The PDK used here is IHP SG13G2 with a modified .lib file: the timing, capacitance and power values were changed, while the .lef, .gds and wire RC files are unchanged. All results below are for the modified .lib, and differ from what the original PDK gives.

===== src/rtl/button_ce_conditioner_if.sv =====
// Pin-side bundle of the button conditioner: raw pin in, clean enable/level/debug state out.
interface button_ce_conditioner_if;
   logic       raw_i;
   logic       ce_o;
   logic       level_o;
   logic [1:0] state_o;

   modport master (output raw_i, input ce_o, level_o, state_o);
   modport slave  (input raw_i, output ce_o, level_o, state_o);
endinterface


===== src/rtl/button_ce_conditioner.sv =====
// Synchronizes and debounces a raw button pin into single-cycle clock-enable pulses,
// with optional auto-repeat while the button is held.
//
// state        | meaning
// -------------+-----------------------------------------------------------
// IDLE         | released; waiting for synchronized input to go high
// PRESS_CHK    | input high; must stay high DEBOUNCE_CYCLES to accept press
// HELD         | press accepted; initial pulse, then repeat pulses if enabled
// RELEASE_CHK  | input low; must stay low DEBOUNCE_CYCLES to accept release
module button_ce_conditioner #(
   parameter int SYNC_STAGES     = 2,
   parameter int DEBOUNCE_CYCLES = 16,
   parameter int REPEAT_EN       = 1,
   parameter int HOLD_CYCLES     = 64,
   parameter int REPEAT_CYCLES   = 16
) (
   input  logic                      clk_i,
   input  logic                      reset_i,
   button_ce_conditioner_if.slave    bus
);

   localparam int MAX_A   = (DEBOUNCE_CYCLES > HOLD_CYCLES) ? DEBOUNCE_CYCLES : HOLD_CYCLES;
   localparam int MAX_CYC = (MAX_A > REPEAT_CYCLES) ? MAX_A : REPEAT_CYCLES;
   localparam int CNT_W   = ($clog2(MAX_CYC) < 1) ? 1 : $clog2(MAX_CYC);

   localparam logic [CNT_W-1:0] DEB_LOAD  = CNT_W'(DEBOUNCE_CYCLES - 1);
   localparam logic [CNT_W-1:0] HOLD_LOAD = CNT_W'(HOLD_CYCLES - 1);
   localparam logic [CNT_W-1:0] RPT_LOAD  = CNT_W'(REPEAT_CYCLES - 1);
   localparam logic [CNT_W-1:0] CNT_ONE   = CNT_W'(1);

   typedef enum logic [1:0] {
      IDLE        = 2'd0,
      PRESS_CHK   = 2'd1,
      HELD        = 2'd2,
      RELEASE_CHK = 2'd3
   } state_t;

   logic [SYNC_STAGES-1:0] sync_q;
   logic                   s;
   state_t                 state_q, state_nxt;
   logic [CNT_W-1:0]       tmr_q, tmr_d;
   logic                   ce_q, ce_d;
   logic                   level_q, level_d;

   always_ff @(posedge clk_i or posedge reset_i) begin
      if (reset_i) sync_q <= '0;
      else         sync_q <= {sync_q[SYNC_STAGES-2:0], bus.raw_i};
   end

   assign s = sync_q[SYNC_STAGES-1];

   // Outputs are registered alongside the state so nothing combinational reaches the pins.
   always_ff @(posedge clk_i or posedge reset_i) begin
      if (reset_i) begin
         state_q <= IDLE;
         tmr_q   <= '0;
         ce_q    <= 1'b0;
         level_q <= 1'b0;
      end else begin
         state_q <= state_nxt;
         tmr_q   <= tmr_d;
         ce_q    <= ce_d;
         level_q <= level_d;
      end
   end

   always_comb begin
      state_nxt = state_q;
      case (state_q)
         IDLE:        if (s) state_nxt = PRESS_CHK;
         PRESS_CHK:   if (!s) state_nxt = IDLE;
                      else if (tmr_q == '0) state_nxt = HELD;
         HELD:        if (!s) state_nxt = RELEASE_CHK;
         RELEASE_CHK: if (s) state_nxt = HELD;
                      else if (tmr_q == '0) state_nxt = IDLE;
         default:     state_nxt = IDLE;
      endcase
   end

   // One down-counter serves as debounce timer in the check states and repeat timer in HELD.
   always_comb begin
      tmr_d   = tmr_q;
      ce_d    = 1'b0;
      level_d = (state_nxt == HELD) || (state_nxt == RELEASE_CHK);
      case (state_q)
         IDLE: tmr_d = DEB_LOAD;
         PRESS_CHK: begin
            if (state_nxt == HELD) begin
               tmr_d = HOLD_LOAD;
               ce_d  = 1'b1;
            end else if (tmr_q != '0) begin
               tmr_d = tmr_q - CNT_ONE;
            end
         end
         HELD: begin
            if (state_nxt == RELEASE_CHK) begin
               tmr_d = DEB_LOAD;
            end else if (REPEAT_EN != 0) begin
               if (tmr_q == '0) begin
                  tmr_d = RPT_LOAD;
                  ce_d  = 1'b1;
               end else begin
                  tmr_d = tmr_q - CNT_ONE;
               end
            end
         end
         RELEASE_CHK: begin
            if (state_nxt == HELD)       tmr_d = RPT_LOAD;
            else if (state_nxt == IDLE)  tmr_d = DEB_LOAD;
            else if (tmr_q != '0)        tmr_d = tmr_q - CNT_ONE;
         end
         default: tmr_d = DEB_LOAD;
      endcase
   end

   assign bus.ce_o    = ce_q;
   assign bus.level_o = level_q;
   assign bus.state_o = state_q;

endmodule


===== src/flat_wrapper.sv =====
// flat-port wrapper written by rule: the top's interface ports become plain ports
module button_ce_conditioner_flat 
#(
   parameter int SYNC_STAGES     = 2,
   parameter int DEBOUNCE_CYCLES = 16,
   parameter int REPEAT_EN       = 1,
   parameter int HOLD_CYCLES     = 64,
   parameter int REPEAT_CYCLES   = 16
)
  (clk_i, reset_i, bus_raw_i, bus_ce_o, bus_level_o, bus_state_o);
  button_ce_conditioner_if bus_i ();
  input  logic clk_i;
  input  logic reset_i;
  input wire logic [$bits(bus_i.raw_i)-1:0] bus_raw_i;
  output wire logic [$bits(bus_i.ce_o)-1:0] bus_ce_o;
  output wire logic [$bits(bus_i.level_o)-1:0] bus_level_o;
  output wire logic [$bits(bus_i.state_o)-1:0] bus_state_o;
  assign bus_i.raw_i = bus_raw_i;
  assign bus_ce_o = bus_i.ce_o;
  assign bus_level_o = bus_i.level_o;
  assign bus_state_o = bus_i.state_o;
  button_ce_conditioner #(.SYNC_STAGES(SYNC_STAGES), .DEBOUNCE_CYCLES(DEBOUNCE_CYCLES), .REPEAT_EN(REPEAT_EN), .HOLD_CYCLES(HOLD_CYCLES), .REPEAT_CYCLES(REPEAT_CYCLES)) u_core (.clk_i(clk_i), .reset_i(reset_i), .bus(bus_i));
endmodule

===== config.mk =====
export PLATFORM = ihp-sg13g2
export DESIGN_NAME = button_ce_conditioner_flat
export DESIGN_NICKNAME = d
export VERILOG_FILES = /design/src/rtl/button_ce_conditioner_if.sv /design/src/rtl/button_ce_conditioner.sv /design/src/flat_wrapper.sv
export SDC_FILE = /design/constraint.sdc
export NUM_CORES = 1
export LEC_CHECK = 0
export BUFFER_PORTS_ARGS = -buffer_cell sg13g2_buf_2
export CAP_MARGIN = 30
export CELL_PAD_IN_SITES_DETAIL_PLACEMENT = 0
export CELL_PAD_IN_SITES_GLOBAL_PLACEMENT = 1
export CORE_AREA = 35 35 98 101
export DETAILED_ROUTE_END_ITERATION = 8
export DIE_AREA = 0 0 133 136
export GPL_TIMING_DRIVEN = 0
export HOLD_SLACK_MARGIN = 0.06
export LIB_FILES = /design/modified/sg13g2_stdcell_typ_1p20V_25C.lib
export PLACE_DENSITY_LB_ADDON = 0.12
export SYNTH_ARGS = -nofsm -noshare
export SYNTH_HDL_FRONTEND = slang
export SYNTH_SLANG_ARGS = --single-unit

===== constraint.sdc =====
create_clock -name clk_i -period 4 [get_ports clk_i]
set_input_delay 0.4 -clock clk_i [delete_from_list [all_inputs] [get_ports clk_i]]
set_output_delay 0.4 -clock clk_i [all_outputs]
set_load 0.01 [all_outputs]

===== ihp-sg13g2_excerpts/config.mk =====
# From ihp-sg13g2/config.mk (excerpt)
# A value set with ?= is a default, which the design's own settings replace.
export DONT_USE_CELLS += \
sg13g2_lgcp_1 \
sg13g2_sighold \
sg13g2_slgcp_1 \
sg13g2_dfrbp_2
export MIN_ROUTING_LAYER    ?= Metal2
export MAX_ROUTING_LAYER    ?= Metal5

===== ihp-sg13g2_excerpts/tech.lef =====
# From ihp-sg13g2/lef/sg13g2_tech.lef (excerpt)
LAYER Metal2
  TYPE ROUTING ;
  DIRECTION VERTICAL ;
  PITCH 0.48 ;
  WIDTH 0.20 ;
END Metal2
LAYER Metal3
  TYPE ROUTING ;
  DIRECTION HORIZONTAL ;
  PITCH 0.42 ;
  WIDTH 0.20 ;
END Metal3
LAYER Metal4
  TYPE ROUTING ;
  DIRECTION VERTICAL ;
  PITCH 0.48 ;
  WIDTH 0.20 ;
END Metal4
LAYER Metal5
  TYPE ROUTING ;
  DIRECTION HORIZONTAL ;
  PITCH 0.42 ;
  WIDTH 0.20 ;
END Metal5
# From ihp-sg13g2/lef/sg13g2_stdcell.lef (excerpt)
SITE CoreSite
  CLASS CORE ;
  SIZE 0.48 BY 3.78 ;
END CoreSite

===== ihp-sg13g2_excerpts/setRC.tcl =====
# From ihp-sg13g2/setRC.tcl (excerpt)
# kohm/um and pF/um, for estimates until the routed wires are extracted.
set_layer_rc -layer Metal2 -resistance 2.53519E-03 -capacitance 1.69121E-04
set_layer_rc -layer Metal3 -resistance 1.54329E-03 -capacitance 1.82832E-04
set_layer_rc -layer Metal4 -resistance 6.31424E-04 -capacitance 1.66454E-04
set_layer_rc -layer Metal5 -resistance 6.84051E-04 -capacitance 8.57431E-05
set_wire_rc -signal -resistance 2.07259E-03 -capacitance 1.73072E-04
set_wire_rc -clock -resistance 2.48603E-03 -capacitance 1.44812E-04

===== ihp-sg13g2_excerpts/modified/cells.lib =====
/* modified .lib (not the original values) */
/* Excerpt of the modified library that the flow read. Cells: for some kinds of gate, the type with
   the most instances after synthesis of the first run. It also covers part of the worst setup path
   after layout of the first run. Delay tables are given for some arcs of that path, cut to the rows
   and columns near its slews and loads. Further tables are examples, with their first few index
   points only. Everything else is left out. */
/* /design/modified/sg13g2_stdcell_typ_1p20V_25C.lib (modified) */
library (sg13g2_stdcell_typ_1p20V_25C) {
  delay_model : table_lookup;
  capacitive_load_unit (1,pf);
  leakage_power_unit : "1pW";
  time_unit : "1ns";
  voltage_unit : "1V";
  nom_voltage : 1.2;
  power_lut_template (POWER_7x7ds1) {
    variable_1 : input_transition_time;
    variable_2 : total_output_net_capacitance;
  }
  lu_table_template (TIMING_DELAY_7x7ds1) {
    variable_1 : input_net_transition;
    variable_2 : total_output_net_capacitance;
  }
  power_lut_template (passive_POWER_7x1ds1) {
    variable_1 : input_transition_time;
  }
  cell (sg13g2_a21oi_1) {
    area : 9.072;
    cell_leakage_power : 201.48;
    pin (Y) {
      direction : "output";
      function : "!((A1*A2)+B1)";
      timing () {
        related_pin : "A1";
        timing_sense : negative_unate;
        timing_type : combinational;
        cell_rise (TIMING_DELAY_7x7ds1) {
          index_1 ("0.0186, 0.0966");
          index_2 ("0.001, 0.0234, 0.039");
          values ( \
            "0.082562, 0.314517, 0.472975", \
            "0.12786, 0.371645, 0.530849" \
          );
        }
      }
      internal_power () {
        related_pin : "B1";
        rise_power (POWER_7x7ds1) {
          index_1 ("0.0186, 0.0966, 0.174");
          index_2 ("0.001, 0.0234");
          values ( \
            "0.00235911, 0.00282981", \
            "0.00229658, 0.00256801", \
            "0.00245858, 0.00248748" \
          );
        }
      }
    }
    pin (A1) {
      direction : "input";
      capacitance : 0.00265225;
      rise_capacitance : 0.00262761;
      fall_capacitance : 0.00267689;
    }
    pin (A2) {
      direction : "input";
      capacitance : 0.00268355;
      rise_capacitance : 0.00272432;
      fall_capacitance : 0.00264278;
    }
    pin (B1) {
      direction : "input";
      capacitance : 0.0025329;
      rise_capacitance : 0.00259494;
      fall_capacitance : 0.00247086;
    }
  }
  cell (sg13g2_and2_1) {
    area : 9.072;
    cell_leakage_power : 189.902;
    pin (X) {
      direction : "output";
      function : "(A*B)";
      timing () {
        related_pin : "A";
        timing_sense : positive_unate;
        timing_type : combinational;
        cell_rise (TIMING_DELAY_7x7ds1) {
          index_1 ("0.0186, 0.0966");
          index_2 ("0.001, 0.0234, 0.039");
          values ( \
            "0.104087, 0.212079, 0.280692", \
            "0.154625, 0.264145, 0.332639" \
          );
        }
      }
    }
    pin (A) {
      direction : "input";
      capacitance : 0.00236458;
      rise_capacitance : 0.00236626;
      fall_capacitance : 0.00236289;
    }
    pin (B) {
      direction : "input";
      capacitance : 0.00235859;
      rise_capacitance : 0.00240823;
      fall_capacitance : 0.00230895;
    }
  }
  cell (sg13g2_buf_1) {
    area : 7.2576;
    pin (X) {
      direction : "output";
      function : "A";
      timing () {
        related_pin : "A";
        timing_sense : positive_unate;
        timing_type : combinational;
        cell_rise (TIMING_DELAY_7x7ds1) {
          index_1 ("0.0966, 0.174, 0.3294");
          index_2 ("0.001, 0.0234");
          values ( \
            "0.146035, 0.262641", \
            "0.182667, 0.300571", \
            "0.233918, 0.356759" \
          );
        }
      }
    }
    pin (A) {
      direction : "input";
      capacitance : 0.00233129;
      rise_capacitance : 0.00236151;
      fall_capacitance : 0.00230107;
    }
  }
  cell (sg13g2_buf_2) {
    area : 9.072;
    pin (X) {
      direction : "output";
      function : "A";
      timing () {
        related_pin : "A";
        timing_sense : positive_unate;
        timing_type : combinational;
        cell_rise (TIMING_DELAY_7x7ds1) {
          index_1 ("0.0186, 0.0966");
          index_2 ("0.001, 0.0468");
          values ( \
            "0.0986802, 0.222116", \
            "0.164575, 0.289912" \
          );
        }
      }
    }
    pin (A) {
      direction : "input";
      capacitance : 0.00269784;
      rise_capacitance : 0.00274289;
      fall_capacitance : 0.00265279;
    }
  }
  cell (sg13g2_buf_4) {
    area : 14.5152;
    cell_leakage_power : 644.346;
    pin (X) {
      direction : "output";
      function : "A";
    }
    pin (A) {
      direction : "input";
      capacitance : 0.00381321;
      rise_capacitance : 0.00397498;
      fall_capacitance : 0.00365146;
    }
  }
  cell (sg13g2_dfrbpq_1) {
    area : 48.9888;
    cell_leakage_power : 678.986;
    pin (Q) {
      direction : "output";
      function : "IQ";
      timing () {
        related_pin : "CLK";
        timing_sense : non_unate;
        timing_type : rising_edge;
        cell_rise (TIMING_DELAY_7x7ds1) {
          index_1 ("0.0966, 0.174");
          index_2 ("0.0234, 0.039");
          values ( \
            "0.376568, 0.439544", \
            "0.413612, 0.476573" \
          );
        }
      }
    }
    pin (CLK) {
      direction : "input";
      capacitance : 0.00243732;
      rise_capacitance : 0.00261303;
      fall_capacitance : 0.00223232;
      internal_power () {
        rise_power (passive_POWER_7x1ds1) {
          index_1 ("0.0186, 0.0966");
          values ( \
            "0.00938978, 0.00906142" \
          );
        }
      }
    }
    pin (D) {
      direction : "input";
      capacitance : 0.00124927;
      rise_capacitance : 0.00124039;
      fall_capacitance : 0.00125815;
    }
    pin (RESET_B) {
      direction : "input";
      capacitance : 0.00447626;
      rise_capacitance : 0.004485;
      fall_capacitance : 0.00446897;
    }
    ff (IQ,IQN) {
      clear : "RESET_B'";
      clocked_on : "CLK";
      next_state : "D";
    }
  }
  cell (sg13g2_inv_1) {
    area : 5.4432;
    cell_leakage_power : 172.629;
    pin (Y) {
      direction : "output";
      function : "!(A)";
      timing () {
        related_pin : "A";
        timing_sense : negative_unate;
        timing_type : combinational;
        cell_rise (TIMING_DELAY_7x7ds1) {
          index_1 ("0.0186, 0.0966");
          index_2 ("0.001, 0.0234, 0.039");
          values ( \
            "0.0398955, 0.1647, 0.248586", \
            "0.0772768, 0.247115, 0.334343" \
          );
        }
      }
    }
    pin (A) {
      direction : "input";
      capacitance : 0.00255203;
      rise_capacitance : 0.00259809;
      fall_capacitance : 0.00250598;
    }
  }
  cell (sg13g2_mux2_1) {
    area : 18.144;
    cell_leakage_power : 386.752;
    pin (X) {
      direction : "output";
      function : "(!S*A0)+(S*A1)";
      timing () {
        related_pin : "A0";
        timing_sense : positive_unate;
        timing_type : combinational;
        cell_rise (TIMING_DELAY_7x7ds1) {
          index_1 ("0.0186, 0.0966, 0.174");
          index_2 ("0.001, 0.0234");
          values ( \
            "0.093315, 0.176728", \
            "0.135262, 0.219067", \
            "0.163806, 0.248666" \
          );
        }
      }
    }
    pin (A0) {
      direction : "input";
      capacitance : 0.00330885;
      rise_capacitance : 0.00335938;
      fall_capacitance : 0.00325832;
    }
    pin (A1) {
      direction : "input";
      capacitance : 0.00343269;
      rise_capacitance : 0.00348301;
      fall_capacitance : 0.00338236;
    }
    pin (S) {
      direction : "input";
      capacitance : 0.00600987;
      rise_capacitance : 0.00606494;
      fall_capacitance : 0.0059548;
    }
  }
  cell (sg13g2_nand2_1) {
    area : 7.2576;
    cell_leakage_power : 154.367;
    pin (Y) {
      direction : "output";
      function : "!(A*B)";
      timing () {
        related_pin : "A";
        timing_sense : negative_unate;
        timing_type : combinational;
        cell_rise (TIMING_DELAY_7x7ds1) {
          index_1 ("0.0186, 0.0966");
          index_2 ("0.001, 0.0234");
          values ( \
            "0.0293062, 0.11205", \
            "0.0563802, 0.167072" \
          );
        }
      }
    }
    pin (A) {
      direction : "input";
      capacitance : 0.00256848;
      rise_capacitance : 0.0026056;
      fall_capacitance : 0.00253136;
    }
    pin (B) {
      direction : "input";
      capacitance : 0.00265053;
      rise_capacitance : 0.00275547;
      fall_capacitance : 0.00254558;
    }
  }
  cell (sg13g2_nor2_1) {
    area : 7.2576;
    cell_leakage_power : 156.725;
    pin (Y) {
      direction : "output";
      function : "!(A+B)";
      timing () {
        related_pin : "A";
        timing_sense : negative_unate;
        timing_type : combinational;
        cell_rise (TIMING_DELAY_7x7ds1) {
          index_1 ("0.0186, 0.0966");
          index_2 ("0.001, 0.0234");
          values ( \
            "0.0574686, 0.236896", \
            "0.0898865, 0.279535" \
          );
        }
      }
    }
    pin (A) {
      direction : "input";
      capacitance : 0.00322312;
      rise_capacitance : 0.00319291;
      fall_capacitance : 0.00325333;
    }
    pin (B) {
      direction : "input";
      capacitance : 0.0030942;
      rise_capacitance : 0.00317234;
      fall_capacitance : 0.00301606;
    }
  }
  cell (sg13g2_o21ai_1) {
    area : 9.072;
    cell_leakage_power : 205.157;
    pin (Y) {
      direction : "output";
      function : "!((A1+A2)*B1)";
      timing () {
        related_pin : "A1";
        timing_sense : negative_unate;
        timing_type : combinational;
        cell_rise (TIMING_DELAY_7x7ds1) {
          index_1 ("0.0186, 0.0966");
          index_2 ("0.001, 0.0234");
          values ( \
            "0.100262, 0.33544", \
            "0.143022, 0.384048" \
          );
        }
      }
    }
    pin (A1) {
      direction : "input";
      capacitance : 0.00401214;
      rise_capacitance : 0.00412237;
      fall_capacitance : 0.00390191;
    }
    pin (A2) {
      direction : "input";
      capacitance : 0.00397531;
      rise_capacitance : 0.00419777;
      fall_capacitance : 0.00375286;
    }
    pin (B1) {
      direction : "input";
      capacitance : 0.00381946;
      rise_capacitance : 0.00392655;
      fall_capacitance : 0.00371237;
    }
  }
  cell (sg13g2_or4_1) {
    area : 14.5152;
    cell_leakage_power : 245.736;
    pin (X) {
      direction : "output";
      function : "(A+B+C+D)";
      timing () {
        related_pin : "A";
        timing_sense : positive_unate;
        timing_type : combinational;
        cell_rise (TIMING_DELAY_7x7ds1) {
          index_1 ("0.0186, 0.0966");
          index_2 ("0.001, 0.0234");
          values ( \
            "0.0817355, 0.166001", \
            "0.133862, 0.217943" \
          );
        }
      }
      internal_power () {
        related_pin : "D";
        rise_power (POWER_7x7ds1) {
          index_1 ("0.0186, 0.0966");
          index_2 ("0.001, 0.0234, 0.039");
          values ( \
            "0.0057011, 0.00614847, 0.00615115", \
            "0.00548414, 0.00582736, 0.00592598" \
          );
        }
      }
    }
    pin (A) {
      direction : "input";
      capacitance : 0.00212204;
      rise_capacitance : 0.00213284;
      fall_capacitance : 0.00211124;
    }
    pin (B) {
      direction : "input";
      capacitance : 0.00204766;
      rise_capacitance : 0.00207645;
      fall_capacitance : 0.00201889;
    }
    pin (C) {
      direction : "input";
      capacitance : 0.0020208;
      rise_capacitance : 0.0020626;
      fall_capacitance : 0.001979;
    }
    pin (D) {
      direction : "input";
      capacitance : 0.00195348;
      rise_capacitance : 0.00203899;
      fall_capacitance : 0.00186797;
    }
  }
  cell (sg13g2_xnor2_1) {
    area : 14.5152;
    cell_leakage_power : 368.11;
    pin (Y) {
      direction : "output";
      function : "!(A^B)";
      timing () {
        related_pin : "A";
        timing_sense : non_unate;
        timing_type : combinational;
        cell_rise (TIMING_DELAY_7x7ds1) {
          index_1 ("0.0186, 0.0966");
          index_2 ("0.001, 0.0234");
          values ( \
            "0.108248, 0.370966", \
            "0.163056, 0.43498" \
          );
        }
      }
    }
    pin (A) {
      direction : "input";
      capacitance : 0.00685858;
      rise_capacitance : 0.00689908;
      fall_capacitance : 0.00681809;
    }
    pin (B) {
      direction : "input";
      capacitance : 0.00620774;
      rise_capacitance : 0.00623372;
      fall_capacitance : 0.00618175;
    }
  }
}

(results with the modified .lib)
### Word level (Yosys, flattened, before mapping)

Index checks and enable logic that the tools add are counted.

| storage, ports and cells | value |
|---|---|
| memories | 0 |
| bits in registers | 12 |
| output and inout bits | 4 |
| latch bits | 0 |
| bits in read-only memories | 0 |
| bits of input ports | 3 |
| word-level logic and storage cells | 34 |
| RAM bits | 0 |

| operators by class | value |
|---|---|
| $lt $le $gt $ge | 0 |
| equal/unequal tests | 5 |
| bitwise operators | 0 |
| multipliers | 0 |
| div/mod/pow operators | 0 |
| muxes and demuxes | 18 |
| shift operators | 0 |
| reduce and logical (&&, ||, !) cells | 5 |
| add/subtract/negate cells | 1 |

Operator list:

| operator | count |
|---|---|
| 6-bit two-way mux | 6 |
| 6-bit one-hot mux with 4 select lines | 1 |
| 2-bit two-way mux | 6 |
| 2-bit == test (second input constant) | 4 |
| 2-bit one-hot mux with 4 select lines | 1 |
| 6-bit zero test | 1 |
| 6-bit nonzero test | 1 |
| 6-bit by 1-bit subtractor with 6-bit output (second input constant) | 1 |
| 2-bit zero test | 2 |
| 1-bit two-way mux | 3 |
| 2-bit by 1-bit == test with 1-bit output (second input constant) | 1 |
| 1-bit one-hot mux with 2 select lines | 1 |
| 1-bit logical OR | 1 |

### Longest topological paths before layout

Gate-level depths: netlist of the first run.

| logic depth | value |
|---|---|
| depth after elaboration | 8 |
| gate-level depth with buffers | 5 |
| mapped depth without buffers | 4 |

### Worst setup path after synthesis of the first run

No wires, ideal clock.

| timing path | value |
|---|---|
| path kind | reg-to-reg |
| start point | register u_core.tmr_q[0] |
| end point | register u_core.tmr_q[3] |
| arrival | 1.136 ns |
| required time | 3.813 ns |
| setup time | 0.187 ns |
| cell stages (with the launch flop) | 6 |
| buffers on the path | 1 |
| period minus slack after synthesis | 1.323 ns |
| slack | 2.677 ns |
| path through | dfrbpq_1 -> or4_1 -> buf_4 -> or4_1 -> a21oi_1 -> nor2_1 |

| on the way | value |
|---|---|
| cells in the longest elaborated chain, start to end | 8 |
| elaborated cells on any way between the ends | 18 |
| those cells by class | 1 x add/sub; 2 x eq/ne; 12 x mux; 3 x reduce/logical |

Ends and longest elaborated chain:

| item | RTL line | source |
|---|---|---|
| from (decl) | button_ce_conditioner.sv:41 | `logic [CNT_W-1:0] tmr_q, tmr_d;` |
| from (signal assigned) | button_ce_conditioner.sv:61 | `tmr_q <= tmr_d;` |
| 6-bit zero test | button_ce_conditioner.sv:72, button_ce_conditioner.sv:75, button_ce_conditioner.sv:99 |  |
| 2-bit two-way mux (on tied branches) | button_ce_conditioner.sv:75, button_ce_conditioner.sv:72 |  |
| 2-bit two-way mux (on tied branches) | button_ce_conditioner.sv:74, button_ce_conditioner.sv:71 |  |
| 2-bit one-hot mux with 4 select lines | button_ce_conditioner.sv:69 | `case (state_q)` |
| 2-bit zero test | button_ce_conditioner.sv:109 | `else if (state_nxt == IDLE) tmr_d = DEB_LOAD;` |
| 6-bit two-way mux | button_ce_conditioner.sv:109 |  |
| 6-bit two-way mux | button_ce_conditioner.sv:108 | `if (state_nxt == HELD) tmr_d = RPT_LOAD;` |
| 6-bit one-hot mux with 4 select lines (*) | button_ce_conditioner.sv:85 | `case (state_q)` |
| net u_core.tmr_d[3] | button_ce_conditioner.sv:41 |  |

The timed path passes the listed nets; every way through them passes the cells marked *.

### The excerpt's cells in the synthesized netlist of the first run

Instances and area:

| cell | count | total area (um2) |
|---|---|---|
| dfrbpq_1 | 11 | 538.9 |
| a21oi_1 | 10 | 90.7 |
| nor2_1 | 5 | 36.3 |
| nand2_1 | 4 | 29.0 |
| or4_1 | 3 | 43.5 |
| xnor2_1 | 3 | 43.5 |
| o21ai_1 | 3 | 27.2 |
| inv_1 | 3 | 16.3 |
| mux2_1 | 1 | 18.1 |
| buf_4 | 1 | 14.5 |
| and2_1 | 1 | 9.1 |
| buf_1 | 1 | 7.3 |
| types not in the excerpt (9) | 13 | 141.5 |
| total | 59 | 1016.1 |

### Worst setup path after layout of the first run, arc by arc

Extracted parasitics: loads include the wires, and delays are computed at the effective capacitance, not at the whole load.

| start of the path | value |
|---|---|
| path kind | reg-to-output |
| launch clock arrival | 0.3165 ns |

Arcs:

| cell | timing arc | edges | wire delay to the input (ns) | input transition (ns) | fanout | load (pF) | cell delay (ns) |
|---|---|---|---|---|---|---|---|
| dfrbpq_1 | CLK to Q | rise to rise | 0.0000 | 0.1194 | 8 | 0.0381 | 0.4464 |
| buf_1 | A to X | rise to rise | 0.0005 | 0.2311 | 1 | 0.0032 | 0.2134 |
| buf_2 | A to X | rise to rise | 0.0000 | 0.0556 | 1 | 0.0137 | 0.1644 |

| end of the path | value |
|---|---|
| arrival | 1.1415 ns |
| required time | 3.6000 ns |
| slack | 2.4585 ns |

(results with the modified .lib)
==> results of run 1 <==
==> per-stage QoR <==
stage          instances   util
3_3_place_gp          65  0.281
5_1_grt               70  0.292
3_5_place_dp          66  0.283
6_report              70  0.292
4_1_cts               70  0.292
2_1_floorplan         59      -
==> layer usage <==
layer / vias to the layer above / routed length, µm
Metal5: - / 0
Metal4: 0 / 14
Metal3: 4 / 908
Metal2: 193 / 818
Metal1: 234 / -
==> state kept, by name (all words and copies together), names as in the netlist <==
signal              flops
u_core.sync_q           2
u_core.tmr_q            6
u_core.bus.level_o      1
u_core.bus.ce_o         1
u_core.bus.state_o      1
==> worst max path at each step <==
stage | cells past startpoint | endpoint | slack (ns)
final | 2 | bus_state_o[1] | 2.46
after global routing | 2 | bus_state_o[1] | 2.36
after CTS | 2 | bus_state_o[1] | 2.42
after detailed placement | 3 | u_core.bus.ce_o | 2.47
after global placement | 5 | u_core.tmr_q[0] | 2.53
after floorplan | 5 | u_core.tmr_q[3] | 2.68
==> cell usage after synthesis, types with 3 or more instances <==
master / n / area share
sg13g2_dfrbpq_1: 11 / 0.53
sg13g2_a21oi_1: 10 / 0.089
sg13g2_nor2_1: 5 / 0.036
sg13g2_nand2_1: 4 / 0.029
sg13g2_inv_1: 3 / 0.016
sg13g2_nand2b_1: 3 / 0.027
sg13g2_nor3_1: 3 / 0.027
sg13g2_o21ai_1: 3 / 0.027
sg13g2_or4_1: 3 / 0.043
sg13g2_xnor2_1: 3 / 0.043
==> cell type report <==
cell class | instances | area share
clock buffer | 3 | 0.0245
multi-input combinational | 43 | 0.395
inverter | 3 | 0.0147
clock inverter | 1 | 0.00490
buffer | 2 | 0.0196
timing repair buffer | 7 | 0.0556
sequential | 11 | 0.485
==> cells by family after synthesis <==
group / synth area share
multiplexers: 0.0179
AND/OR/NAND/NOR: 0.241
XOR/XNOR: 0.0571
flip-flops: 0.530
buffers and inverters: 0.0375
AO/OA/AOI/OAI: 0.116
==> worst register-to-register path, delay by kind of cell, from the launching register on <==
family                 cells  stage delay, ns
AO/OA/AOI/OAI              1            0.19
buffers and inverters      1            0.18
flip-flops                 1            0.36
AND/OR/NAND/NOR            3            0.62
==> power groups by stage <==
stage	clock, mW	combinational (mW)	sequential [mW]
after floorplan	0	0.0397	0.167
after global placement	0	0.0525	0.171
after detailed placement	0	0.0520	0.170
after CTS	0.0366	0.0527	0.167
after global routing	0.0398	0.0588	0.169
final	0.0348	0.0520	0.166
==> run metrics, run 1 <==
TritonCTS clock tree=done; global-route track usage on Metal2=0.0309; CTS Sinks=11; Hold Path Stages=1; final worst clock skew=between 0.015 and 0.02 ns; Critical Path, Cell by Cell=buf_1, buf_2; clock tree buffer depth=2; site row count=16; setup slack after placement=2.47 ns; type of destination of the critical path=primary output; number of cells produced by synthesis=59; total power per unit cell area=approximately 230 mW/mm²; vias in the first global route=~470; unrepaired setup endpoints after global routing=false; worst rel slew slack=0.854; arrival time of the worst setup path=around 1.1 ns; Area Overhead vs Synth=9.29%; First DRT Iteration DRCs=20; number of vias in the routed layout=between 400 and 500; multi-input gate area in the final layout=between 400 and 500 µm²; number of buffers added for setup after CTS=0; DRC errors left=0; Yosys warning total=1; origin of the worst setup path=u_core.bus.level_o; sequential cell area=about 540 µm²; WL final=1740 µm; final hold vios=0; Placement Cell Area=roughly 0.0011 mm²; final number of setup-violating endpoints=0; slowest stage delay, CP=between 0.4 and 0.5 ns; data required time of the critical path=approximately 3.6 ns; net switching power=0.0654 mW; clock insertion delay at the later pin of the skew report=around 0.32 ns; TAP cells=0; count of TritonRoute iterations in the first routing pass=4; static power due to leakage=around 430 nW; slowest CP cell=sg13g2_dfrbpq_1; number of antenna violations at the first check in global routing=0; part of the total power dissipated in the clock network=0.137; buffers plus inverters on the worst setup path=2; minimum hold slack=between 0.2 and 0.25 ns; Antenna Violating Nets Remaining=0; library cell used as clock root buffer=sg13g2_buf_2; f_max=roughly 0.65 GHz; r2r worst-path depth=5; residual overflow from global routing=0; total of max-cap violations=0; final period utilization=0.385; Comb pwr share=0.205; gr busiest metal=Metal2; category of the critical setup timing path=flip-flop to primary output; Die H=between 100 and 150 µm; chip width=133 µm; count of inserted antenna diode cells=0; reg2reg end=u_core.tmr_q[0]; biggest fanout along the worst timing path=8; global-route Metal3 utilization=0.0276; internal power component=between 0.15 and 0.2 mW; number of filler cells placed in the layout=270; post-cts hold buffer count=0; Max Transition Viols Final=0; cell area after technology mapping=0.00102 mm²; smallest setup slack after layout=about 2.5 ns; Port-buffer cells=6; Seq cells post-synth=11; initial standard-cell utilization of the core=0.267; I/O pin count=7; final estimated routing congestion in global placement=0.472; HPWL reported at the end of detailed placement=between 1000 and 1500 µm; family with the most delay on the worst path=flip-flops; flip-flop cell with the highest count after synthesis=sg13g2_dfrbpq_1; GRT Overall Usage=0.0146; Net Count, Synth=62; via-per-instance ratio=~6.2; Sequential Power Share=0.657; slew at the pin with the worst max-slew slack=~0.37 ns; FF-to-FF setup slack=2.49 ns; wire length of the first global-routing pass=2790 µm; proportion of total power due to net switching=0.258; post-cts resize count=0; type of the worst min-delay path=input pin to flip-flop; H-tree depth=1; clock-pin slew of the registers on the worst-case setup and hold paths=roughly 0.12 ns; NumNets Final=between 70 and 80; die footprint=approximately 0.018 mm²; most common library cell in the layout ignoring fill and taps=sg13g2_dfrbpq_1; fraction of final layout cells sized beyond drive strength 1=0.171; number of distinct library cells after synthesis=21; placeable core region=0.00380 mm²; launching element type of the critical path=flip-flop; pin count of the biggest net entering global routing=9; status=complete, no violations; peak supply drop=567 µV; final non-filler cell area=about 0.0011 mm²; most frequent cells in the layout=sg13g2_dfrbpq_1, sg13g2_a21oi_1, sg13g2_buf_2, sg13g2_nor2_1; reg-to-reg startpoint=u_core.tmr_q[0]; launch point of the worst hold path=bus_raw_i; number of clock buffers inserted by TritonCTS=3; post-DR wirelength/cell=~25 µm; max-fanout violation count=0; share of the yosys chip area belonging to registers=0.530; average cell area after synthesis=~17 µm²; grt Metal4 use=0; Worst Hold Endpoint=u_core.sync_q[0]; total chip power=between 0.2 and 0.3 mW; final period demand of the worst path=1.54 ns; Setup TNS Final=0 ns
Power figures use the tool's default switching activity.
==> run 2, diff against run 1 <==
==> constraint.sdc (replaced) <==
create_clock -name clk_i -period 1.4 [get_ports clk_i]
set_input_delay 0.14 -clock clk_i [delete_from_list [all_inputs] [get_ports clk_i]]
set_output_delay 0.14 -clock clk_i [all_outputs]
set_load 0.01 [all_outputs]
(results with the modified .lib)
==> run metrics, run 2 (synthesis results as in run 1) <==
type of the worst min-delay path=input pin to asynchronous set/reset pin; most flop-heavy register=u_core.tmr_q; Sequential Power Share=0.626 (-0.031); flip-flop count of the largest register, all copies and words added=6 (unchanged); placeable core region=0.00380 mm² (unchanged); GRT Overall Usage=0.0153 (+0.000720); HPWL reported at the end of detailed placement=1320 µm (unchanged); fraction of final layout cells sized beyond drive strength 1=0.316 (+0.144); max-fanout violation count=0 (unchanged); TAP cells=0 (unchanged); count of inserted antenna diode cells=0 (unchanged); residual overflow from global routing=0 (unchanged); biggest fanout along the worst timing path=5 (-3); static power due to leakage=415 nW (-3.1%); Comb pwr share=0.247 (+0.042); total of max-cap violations=0 (unchanged); Placement Cell Area=0.00108 mm² (unchanged); final number of setup-violating endpoints=1 (+1); peak supply drop=1830 µV (+220%); Max Transition Viols Final=0 (unchanged); number of vias in the routed layout=444 (+3.0%); FF-to-FF setup slack=-0.02 ns (-2.51 ns); setup slack after placement=-0.0651 ns (-2.54 ns); category of the critical setup timing path=flip-flop to flip-flop; internal power component=0.563 mW (+200%); unrepaired setup endpoints after global routing=true; status=finished with violations; clock tree buffer depth=2 (unchanged); post-layout instance count excluding filler cells=76 (+8.6%); part of the total power dissipated in the clock network=0.127 (-0.010); utilization after layout=0.318 (+0.0262); count of TritonRoute iterations in the first routing pass=4 (unchanged); Setup TNS Final=-0.0167 ns (-0.0167 ns); H-tree depth=1 (unchanged); launching element type of the critical path=flip-flop; net switching power=0.210 mW (+220%); type of destination of the critical path=flip-flop; r2r worst-path depth=5 (unchanged); final non-filler cell area=0.00121 mm² (+9.0%); initial standard-cell utilization of the core=0.267 (unchanged); die footprint=0.0181 mm² (unchanged); arrival time of the worst setup path=1.58 ns (+0.44 ns); gr busiest metal=Metal2; post-DR wirelength/cell=23.9 µm (-3.8%); smallest setup slack after layout=-0.0167 ns (-2.48 ns); grt Metal4 use=0 (unchanged); wire length of the first global-routing pass=2950 µm (+6.0%); vias in the first global route=491 (+3.6%); Critical Path, Cell by Cell=or4_1, buf_1, nor3_2, nand2_2, mux2_1; reg2reg end=u_core.bus.level_o; DRC errors left=0 (unchanged); First DRT Iteration DRCs=17 (-15%); WL final=1820 µm (+4.5%); CTS Sinks=11 (unchanged); number of antenna violations at the first check in global routing=0 (unchanged); worst rel slew slack=0.855 (+0.00119); final hold vios=0 (unchanged); final period utilization=1.01; Antenna Violating Nets Remaining=0 (unchanged); library cell used as clock root buffer=sg13g2_buf_2; global-route track usage on Metal2=0.0330 (+0.00203); biggest registers after layout=u_core.tmr_q: 6 flops, u_core.sync_q: 2 flops; failing checks=negative setup slack; final worst clock skew=0.0164 ns (-0.000293 ns); clock-pin slew of the registers on the worst-case setup and hold paths=0.12 ns (about the same); TritonCTS clock tree=done; data required time of the critical path=1.56 ns (-2.04 ns); clock insertion delay at the later pin of the skew report=0.31 ns (about the same); final estimated routing congestion in global placement=0.472 (unchanged); total power per unit cell area=639 mW/mm² (+180%); site row count=16 (unchanged); I/O pin count=7 (unchanged); # placed instances=66 (unchanged); f_max=approximately 0.71 GHz; Port-buffer cells=6 (unchanged); pin count of the biggest net entering global routing=9 (unchanged); via-per-instance ratio=5.84 (-5.1%); number of clock buffers inserted by TritonCTS=3 (unchanged); most common library cell in the layout ignoring fill and taps=sg13g2_buf_2; Area Overhead vs Synth=19.1%; final period demand of the worst path=between 1 and 1.5 ns; most frequent cells in the layout=sg13g2_buf_2, sg13g2_buf_1, sg13g2_dfrbpq_1; chip width=133 µm (unchanged); slowest stage delay, CP=0.32 ns (-0.13 ns); NumNets Final=80 (+8.1%); Die H=136 µm (unchanged); global-route Metal3 utilization=0.0285 (+0.000977); reg-to-reg startpoint=u_core.tmr_q[3]; proportion of total power due to net switching=0.271 (+0.0130); slew at the pin with the worst max-slew slack=0.362 ns (-0.00297 ns); slowest CP cell=sg13g2_dfrbpq_2
## run 2: critical path: cells and delay by family (launching register included)
kind | cells | cell delay, ns
and+or+nand+nor | 3 | 0.59
DFF | 1 | 0.32
buffers and inverters | 1 | 0.18
muxes | 1 | 0.18
## run 2: repair_timing
item                                    CTS  global route
setup buffers                             5             1
hold buffers                              1             0
hold endpoints to repair                  1             0
resized for setup                         6             7
endpoints found under the setup margin    6             9
pin swaps                                 5             4
## run 2: power by group through the flow
stage               Clock, mW  Sequential [mW]  Combinational, mW
global placement            0            0.487              0.150
finish                 0.0983            0.484              0.191
global route            0.114            0.493              0.213
floorplan                   0            0.477              0.113
CTS                     0.105            0.475              0.185
detailed placement          0            0.486              0.149
## run 2: cell type report
type                    count  area, µm²
plain buffers               1       7.26
clock buffers               3       27.2
clock inverters             1       5.44
fillers                   265       2590
inverters                   3       16.3
multi-input cells          43        484
flip-flops and latches     11        548
repair buffers             14        122
## run 2: how the worst max path moves through the flow
stage	start	to	slack (ns)	depth (start not counted)
global placement	u_core.tmr_q[0]	u_core.tmr_q[0]	-0.07	5
detailed placement	u_core.tmr_q[0]	u_core.tmr_q[0]	-0.07	5
global route	u_core.tmr_q[3]	u_core.bus.level_o	-0.10	5
CTS	u_core.tmr_q[0]	u_core.tmr_q[0]	-0.05	4
finish	u_core.tmr_q[3]	u_core.bus.level_o	-0.02	5
floorplan	u_core.tmr_q[0]	u_core.tmr_q[3]	0.08	5
## run 2: through the flow
step	total power [mW]	hold WS (ns)
floorplan	0.590	0.187
global placement	0.637	0.276
detailed placement	0.634	0.272
CTS	0.765	0.312
global route	0.820	0.318
finish	0.773	0.309
## run 2: layer usage
layer | vias to the layer above | wire length [µm]
Metal4 | 0 | 17
Metal2 | 194 | 882
Metal3 | 4 | 919
Metal5 | - | 0
Metal1 | 246 | -
==> run 3, diff against run 2 <==
--- a/config.mk
+++ b/config.mk
@@ -15,7 +15,7 @@
 export GPL_TIMING_DRIVEN = 0
 export HOLD_SLACK_MARGIN = 0.06
 export LIB_FILES = /design/modified/sg13g2_stdcell_typ_1p20V_25C.lib
-export PLACE_DENSITY_LB_ADDON = 0.12
+export PLACE_DENSITY_LB_ADDON = 0.1
 export SYNTH_ARGS = -nofsm -noshare
 export SYNTH_HDL_FRONTEND = slang
 export SYNTH_SLANG_ARGS = --single-unit
(results with the modified .lib)
==> run metrics, run 3 (synthesis results as in run 1) <==
f_max=0.713 GHz (+1.1%); vias in the first global route=497 (+1.2%); origin of the worst setup path=u_core.tmr_q[2]; clock-pin slew of the registers on the worst-case setup and hold paths=0.12 ns (about the same); sequential cell area=550 µm² (+0.33%); Metal4 routed wirelength=0 µm (-100%); TritonCTS clock tree=done; slew at the pin with the worst max-slew slack=0.382 ns (+0.0192 ns); placeable core region=0.00380 mm² (unchanged); number of clock buffers inserted by TritonCTS=3 (unchanged); reg2reg end=u_core.tmr_q[4]; Antenna Violating Nets Remaining=0 (unchanged); status=finished with violations; most frequent cells in the layout=sg13g2_buf_2, sg13g2_buf_1, sg13g2_dfrbpq_2; total of max-cap violations=0 (unchanged); NumNets Final=80 (unchanged); final number of setup-violating endpoints=1 (unchanged); fraction of final layout cells sized beyond drive strength 1=0.355 (+0.0395); peak supply drop=3050 µV (+66%); count of inserted antenna diode cells=0 (unchanged); most common library cell in the layout ignoring fill and taps=sg13g2_buf_2; number of vias in the routed layout=432 (-2.7%); CTS Sinks=11 (unchanged); number of filler cells placed in the layout=263 (-0.75%); data required time of the critical path=1.56 ns (about the same); count of TritonRoute iterations in the first routing pass=2 (-2); reg-to-reg startpoint=u_core.tmr_q[2]; minimum hold slack=0.285 ns (-0.0234 ns); First DRT Iteration DRCs=9 (-8); Port-buffer cells=6 (unchanged); multi-input gate area in the final layout=486 µm² (+0.37%); type of destination of the critical path=flip-flop; post-DR wirelength/cell=25.4 µm (+6.0%); pin count of the biggest net entering global routing=9 (unchanged); I/O pin count=7 (unchanged); unrepaired setup endpoints after global routing=true; final period utilization=1.00 (-0.0105); total power per unit cell area=640 mW/mm² (+0.24%); category of the critical setup timing path=flip-flop to flip-flop; Placement Cell Area=0.00108 mm² (unchanged); residual overflow from global routing=0 (unchanged); final estimated routing congestion in global placement=0.475 (+0.72%); final period demand of the worst path=1.40 ns (-0.0148 ns); flip-flop count of the largest register, all copies and words added=6 (unchanged); clock tree buffer depth=2 (unchanged); TAP cells=0 (unchanged); initial standard-cell utilization of the core=0.267 (unchanged); end of the critical path=u_core.tmr_q[4]; Metal3 Wirelength=946 µm (+2.9%); max-fanout violation count=0 (unchanged); DRC errors left=0 (unchanged); Die H=136 µm (unchanged); wire length of the first global-routing pass=3060 µm (+3.7%); Area Overhead vs Synth=19.6%; biggest registers after layout=u_core.tmr_q: 6 flops, u_core.sync_q: 2 flops; worst rel slew slack=0.848 (-0.00765); r2r worst-path depth=5 (unchanged); die footprint=0.0181 mm² (unchanged); WL final=1930 µm (+6.0%); GRT Overall Usage=0.0158 (+0.000553); utilization after layout=0.320 (+0.00143); H-tree depth=1 (unchanged); arrival time of the worst setup path=1.56 ns (-0.02 ns); chip width=133 µm (unchanged); library cell used as clock root buffer=sg13g2_buf_2; top routing layer in use=Metal3; Setup TNS Final=-0.00190 ns (+0.0148 ns); setup slack after placement=-0.0962 ns (-0.0311 ns); launching element type of the critical path=flip-flop; total routed wire length on the Metal2 layer=981 µm (+11%); static power due to leakage=415 nW (+0.13%); Max Transition Viols Final=0 (unchanged); final worst clock skew=0.00484 ns (-0.0115 ns); biggest fanout along the worst timing path=4 (-1); final hold vios=0 (unchanged); number of antenna violations at the first check in global routing=0 (unchanged); final non-filler cell area=0.00122 mm² (+0.45%); type of the worst min-delay path=input pin to asynchronous set/reset pin; clock insertion delay at the later pin of the skew report=0.31 ns (about the same); failing checks=negative setup slack; smallest setup slack after layout=-0.00190 ns (+0.0148 ns); most flop-heavy register=u_core.tmr_q; site row count=16 (unchanged); via-per-instance ratio=5.68 (-2.7%); HPWL reported at the end of detailed placement=1350 µm (+2.3%); FF-to-FF setup slack=-0.002 ns (about the same)
[run 3: cell count changes in the layout (fill, tap and decap cells not counted)]
cell / before / now
sg13g2_nor3_2: 3 / 2
sg13g2_nor2_1: 5 / 4
sg13g2_nor3_1: 1 / 2
sg13g2_buf_1: 8 / 7
sg13g2_dfrbpq_2: 5 / 6
sg13g2_nand2b_2: 0 / 1
sg13g2_buf_2: 9 / 10
sg13g2_nor2_2: 0 / 1
sg13g2_nand2b_1: 3 / 2
sg13g2_dfrbpq_1: 6 / 5
[run 3: critical path, stage by stage (launching register included)]
cell and delay (ns):
sg13g2_dfrbpq_2 0.33, sg13g2_or4_1 0.30, sg13g2_buf_2 0.20, sg13g2_and2_1 0.16, sg13g2_o21ai_1 0.17, sg13g2_o21ai_1 0.09
[run 3: per-stage QoR]
| stage | power [mW] | cells |
|---|---|---|
| 2_1_floorplan | 0.590 | 59 |
| 3_3_place_gp | 0.636 | 65 |
| 3_5_place_dp | 0.638 | 66 |
| 4_1_cts | 0.779 | 75 |
| 5_1_grt | 0.829 | 76 |
| 6_report | 0.779 | 76 |
[run 3: where the power goes]
part           total [mW]  switching (mW)  internal (mW)
clock               0.101          0.0663         0.0346
combinational       0.192          0.0975         0.0949
sequential          0.485          0.0500          0.435
total               0.779           0.214          0.564
[run 3: worst min path at each step]
stage                           startpoint                to  slack [ns]
final                              reset_i   u_core.tmr_q[2]        0.29
after global routing      u_core.sync_q[0]  u_core.sync_q[1]        0.29
after CTS                 u_core.sync_q[0]  u_core.sync_q[1]        0.29
after detailed placement  u_core.sync_q[0]  u_core.sync_q[1]        0.27
after global placement    u_core.sync_q[0]  u_core.sync_q[1]        0.27
after floorplan                  bus_raw_i  u_core.sync_q[0]        0.19
[run 3: metal layers]
layer   vias to the layer above  GRT usage
Metal3                        0     0.0291
Metal4                        0          0
Metal2                      185     0.0347
Metal5                        -          0
Metal1                      247          -
[run 3: layout make-up]
class	count	area share
Clock inverter	1	0.00448
Clock buffer	3	0.0224
Sequential cell	11	0.452
Inverter	3	0.0134
Buffer	1	0.00597
Timing Repair Buffer	14	0.101
Multi-Input combinational cell	43	0.400
[run 3: repair_timing]
action                                  4_1_cts  5_1_grt
endpoints found under the hold margin         1        0
hold buffers                                  1        0
resized for setup                            11        5
pin swaps                                     5        5
endpoints found under the setup margin        6        9
setup buffers                                 5        1
